[config.mk]
export PLATFORM = asap7
export DESIGN_NAME = step_sequencer
export DESIGN_NICKNAME = d
export VERILOG_FILES = /design/src/rtl/step_sequencer.sv
export SDC_FILE = /design/constraint.sdc
export NUM_CORES = 1
export LEC_CHECK = 0
export ABC_CLOCK_PERIOD_IN_PS = 270
export BUFFER_PORTS_ARGS = -buffer_cell BUFx2_ASAP7_75t_R
export CORE_MARGIN = 1
export CORE_UTILIZATION = 55
export CORNER = TC
export DETAILED_ROUTE_END_ITERATION = 8
export GPL_TIMING_DRIVEN = 0
export PLACE_DENSITY = 0.78
export SYNTH_ARGS = -nofsm -noshare
export SYNTH_HDL_FRONTEND = slang
export SYNTH_SLANG_ARGS = --single-unit
[constraint.sdc]
# times in ps, capacitances in fF
create_clock -name clk -period 270 [get_ports clk]
set_input_delay 0 -clock clk [delete_from_list [all_inputs] [get_ports clk]]
set_output_delay 0 -clock clk [all_outputs]
set_load 2 [all_outputs]
[src/rtl/step_sequencer.sv]
`default_nettype none
// ============================================================================
// Module   : step_sequencer
// Purpose  : Buffers 2-bit symbols in a 4-deep FIFO and steps a 2-bit state
//            machine with one symbol per enabled cycle. It reports a step
//            pulse, a state-changed pulse and a saturating step count.
//            Optional synchronous clear port: define STEP_CLR_EN.
// Revision : 1.0 - initial release
// ============================================================================
module step_sequencer #(
    parameter int CNT_W = 8
) (
    input  logic             clk,
    input  logic             rst,
`ifdef STEP_CLR_EN
    input  logic             clr,
`endif
    input  logic             in_valid,
    input  logic [1:0]       in_sym,
    output logic             in_ready,
    input  logic             en,
    output logic [1:0]       state,
    output logic             step,
    output logic             changed,
    output logic [CNT_W-1:0] step_cnt,
    output logic [2:0]       fifo_cnt
);

    localparam logic [1:0]       c_s00       = 2'b00;
    localparam logic [1:0]       c_s01       = 2'b01;
    localparam logic [1:0]       c_s10       = 2'b10;
    localparam logic [1:0]       c_s11       = 2'b11;
    localparam logic [CNT_W-1:0] c_cnt_max   = {CNT_W{1'b1}};
    localparam logic [2:0]       c_fifo_full = 3'd4;

    logic [1:0]       r_mem [4];
    logic [1:0]       r_wptr;
    logic [1:0]       r_rptr;
    logic [2:0]       r_cnt;
    logic [1:0]       r_state;
    logic             r_step;
    logic             r_changed;
    logic [CNT_W-1:0] r_step_cnt;

    logic             w_push;
    logic             w_pop;
    logic [1:0]       w_head;
    logic [1:0]       w_nxt;

    // Readiness depends only on the registered count, never on en.
    assign in_ready = (r_cnt != c_fifo_full);
    assign w_push   = in_valid && in_ready;
    assign w_pop    = en && (r_cnt != 3'd0);
    assign w_head   = r_mem[r_rptr];

    always_comb begin
        w_nxt = r_state;
        case (r_state)
            c_s00:   w_nxt = (w_head == 2'b11) ? c_s11 : c_s00;
            c_s01:   w_nxt = w_head[1] ? c_s11 : c_s01;
            default: w_nxt = w_head[1] ? c_s01 : c_s10;
        endcase
    end

    // Storage needs no reset: pointers and count define what is valid.
    always_ff @(posedge clk) begin
        if (w_push) begin
            r_mem[r_wptr] <= in_sym;
        end
    end

    always_ff @(posedge clk or posedge rst) begin
        if (rst) begin
            r_wptr     <= 2'd0;
            r_rptr     <= 2'd0;
            r_cnt      <= 3'd0;
            r_state    <= c_s00;
            r_step     <= 1'b0;
            r_changed  <= 1'b0;
            r_step_cnt <= '0;
        end
`ifdef STEP_CLR_EN
        else if (clr) begin
            r_wptr     <= 2'd0;
            r_rptr     <= 2'd0;
            r_cnt      <= 3'd0;
            r_state    <= c_s00;
            r_step     <= 1'b0;
            r_changed  <= 1'b0;
            r_step_cnt <= '0;
        end
`endif
        else begin
            if (w_push) begin
                r_wptr <= r_wptr + 2'd1;
            end
            if (w_pop) begin
                r_rptr <= r_rptr + 2'd1;
            end
            case ({w_push, w_pop})
                2'b10:   r_cnt <= r_cnt + 3'd1;
                2'b01:   r_cnt <= r_cnt - 3'd1;
                default: r_cnt <= r_cnt;
            endcase
            r_step    <= w_pop;
            r_changed <= w_pop && (w_nxt != r_state);
            if (w_pop) begin
                r_state <= w_nxt;
                if (r_step_cnt != c_cnt_max) begin
                    r_step_cnt <= r_step_cnt + 1'b1;
                end
            end
        end
    end

    assign state    = r_state;
    assign step     = r_step;
    assign changed  = r_changed;
    assign step_cnt = r_step_cnt;
    assign fifo_cnt = r_cnt;

endmodule
`default_nettype wire

==> metrics.cfg <==
[run_status]
status=complete, no violations

[logic_synthesis]
yosys_warnings=1
synth_cell_type_count=26
synthCells=140
synth_area_per_cell_sq_um=0.140
synth_area_sq_um=19.7
ys_seq_area_share_pct=48.5
synth_seq_cells=27

[timing]
post-route-period-util_pct=97.2
slew_headroom_pct=50.5
worst_pin_slew_ps=158
holdWs_ps=3.57
hold_violations=0
fin_skew_ps=4.58
min_period_ps=263
setup-tns-final_ps=0
worst_slack_ps=7.45
setup_viol=0
fmax_mhz=3810
slew_violations=0

[floorplanning]
initial_core_util_pct=58.4
coreArea_sq_um=33.7
pin_count=22
fp.dieH_um=7.98
die_w_um=7.98
num_rows=21
dieArea_sq_um=63.6

[placed_design]
post-place-ws_ps=3.81
dp_hpwl_um=233
io_buffer_count=21
dpl_cell_area_sq_um=23.2
routabilityCongestion=0.484
dp_cells=221

[worst_setup_path]
r2r-start=step_cnt[1]
critPathMaxFanout=5
arrival_ps=299
slowest_stage=DFFASRHQNx1
ff2ff_setup_slack_ps=7
ff2ff_path_depth=5
timing.rr.end=step_cnt[2]
critPathMaxStageDelay_ps=84
worstPathRequired_ps=307
start_kind=register
end_kind=register
crit_path_cell_trace=OR4x1 -> OR3x1 -> NAND2x2 -> OR3x2 -> XNOR2x1
criticalPathCategory=register to register

[global_routing]
grtUsageTotal_pct=6.56
grt_pass1_vias=1275
grt_pass1_wl_um=530
grt_max_degree=20
overflow=0

[detailed_routing]
postRouteAntennaNets=0
first_pass_iters=4
drcViolationCount=0
drt_iter0_markers=15
drt_wl_total_um=304
post_drt_wl_per_cell_um=1.29
dr_total_vias=1304
routed_via_density=5.53

[worst_hold_path]
hold_path.class=primary input to register
whs_path_depth=4
min-delay-start=en
min_to=step

[clock_tree]
cts_buffers=3
clockRootBuffer=BUFx2
cts_tree=built
insertion_delay_ps=50
cts_max_level=1
clk_pin_slew_ps=43
cts_buffer_depth=2
cts_sinks=27

[final_layout]
area_delta_synth_final_pct=24.1
layout.nets=201
final_cells=236
fin_area_sq_um=24.4
diodes=0
drive_gt1_share_pct=35.6

[power]
p_leak_nw=16.9
vdd_drop_max_uv=7070
p_per_area_nw_per_um2=25700

[run]
max_cap_violations=0

==> state kept, by name, indices dropped and copies added, names as in the netlist <==
| signal | cells |
|---|---|
| step | 1 |
| changed | 1 |
| r_wptr | 2 |
| r_mem | 8 |
| step_cnt | 8 |
| fifo_cnt | 3 |
| state | 2 |
| r_rptr | 2 |
==> worst max-delay path by stage <==
stage,from,to,cells after the start
floorplan,step_cnt[1],step_cnt[2],5
global placement,fifo_cnt[1],step_cnt[6],5
detailed placement,fifo_cnt[1],step_cnt[6],5
CTS,fifo_cnt[1],step_cnt[6],5
global route,fifo_cnt[1],step_cnt[6],5
finish,step_cnt[1],step_cnt[2],5
==> Yosys cell counts, drive strengths merged <==
master     instances  area, sq um
AO21              13         1.14
TIEHI              1       0.0437
OR4                4        0.437
OA211              5        0.583
NOR2              10        0.875
DFFHQN             8         2.33
AND2               4        0.408
BUF                1        0.146
XNOR2              8         1.31
OAI21              3        0.350
AND3               9        0.787
NAND2              9        0.904
AO222              1        0.175
OR2                2        0.204
OA21               7        0.714
OR3                8        0.714
INV               28         1.33
DFFASRHQN         19         7.20
==> cell usage in the layout (no fill, tap or decap), drive strengths merged <==
cell / instances
OA21: 7
AND2: 4
OAI21: 3
OA211: 5
OR4: 4
NAND2: 9
XNOR2: 8
DFFASRHQN: 19
DFFHQN: 8
OR3: 8
OR2: 2
AO222: 1
AND3: 9
INV: 28
TIEHI: 19
AO21: 13
BUF: 37
NOR2: 10
==> cells by family after synthesis <==
kind of cell / count (synthesis) / share of synthesized area [%]
xor gates and xnor gates: 8 / 6.68
AOI/OAI and AO/OA: 29 / 15.1
and+or+nand+nor: 46 / 22.0
buffers and inverters: 29 / 7.49
other: 1 / 0.223
DFF: 27 / 48.5
==> critical path, delay by kind of cell, from the launching register on <==
family / cells / cell delay, ps
and+or+nand+nor: 4 / 142
DFF: 1 / 84
xor gates and xnor gates: 1 / 21
==> where the power goes <==
group          leakage, nW  internal, mW  total (mW)  switching, mW
Clock                0.273        0.0152      0.0483         0.0331
Sequential            5.28         0.205       0.252         0.0474
Combinational         11.4         0.175       0.327          0.152
==> cell type report <==
cell class                 instances  area [sq um]
tie                               19         0.831
sequential                        27          9.54
inverter                          28          1.33
fill                             185          9.29
multi-input combinational         83          8.60
timing repair buffer              32          2.43
buffer                             1         0.146
clock buffer                       4         0.292
tap                               42          1.22
==> repair_timing <==
action / CTS / global route
hold buffers: 8 / 0
endpoints found under the setup margin: 0 / 4
resized for setup: 0 / 0
setup buffers: 0 / 3
hold endpoints to repair: 30 / 0
==> metrics by stage <==
step,util [%],power [mW]
after detailed placement,68.9,0.570
after global placement,68.9,0.563
after CTS,71.5,0.618
after floorplan,-,0.514
after global routing,72.4,0.653
final,72.4,0.627
==> layer usage <==
| layer | track usage [%] | routed length (um) | vias up |
|---|---|---|---|
| M3 | 14.3 | 159 | 52 |
| M4 | 1.91 | 20 | 18 |
| M1 | - | - | 536 |
| M7 | 0 | 0 | - |
| M6 | 0 | 0 | 0 |
| M5 | 2.08 | 13 | 0 |
| M2 | 13.8 | 111 | 698 |
No activity file was read; power rests on OpenSTA's default activity.
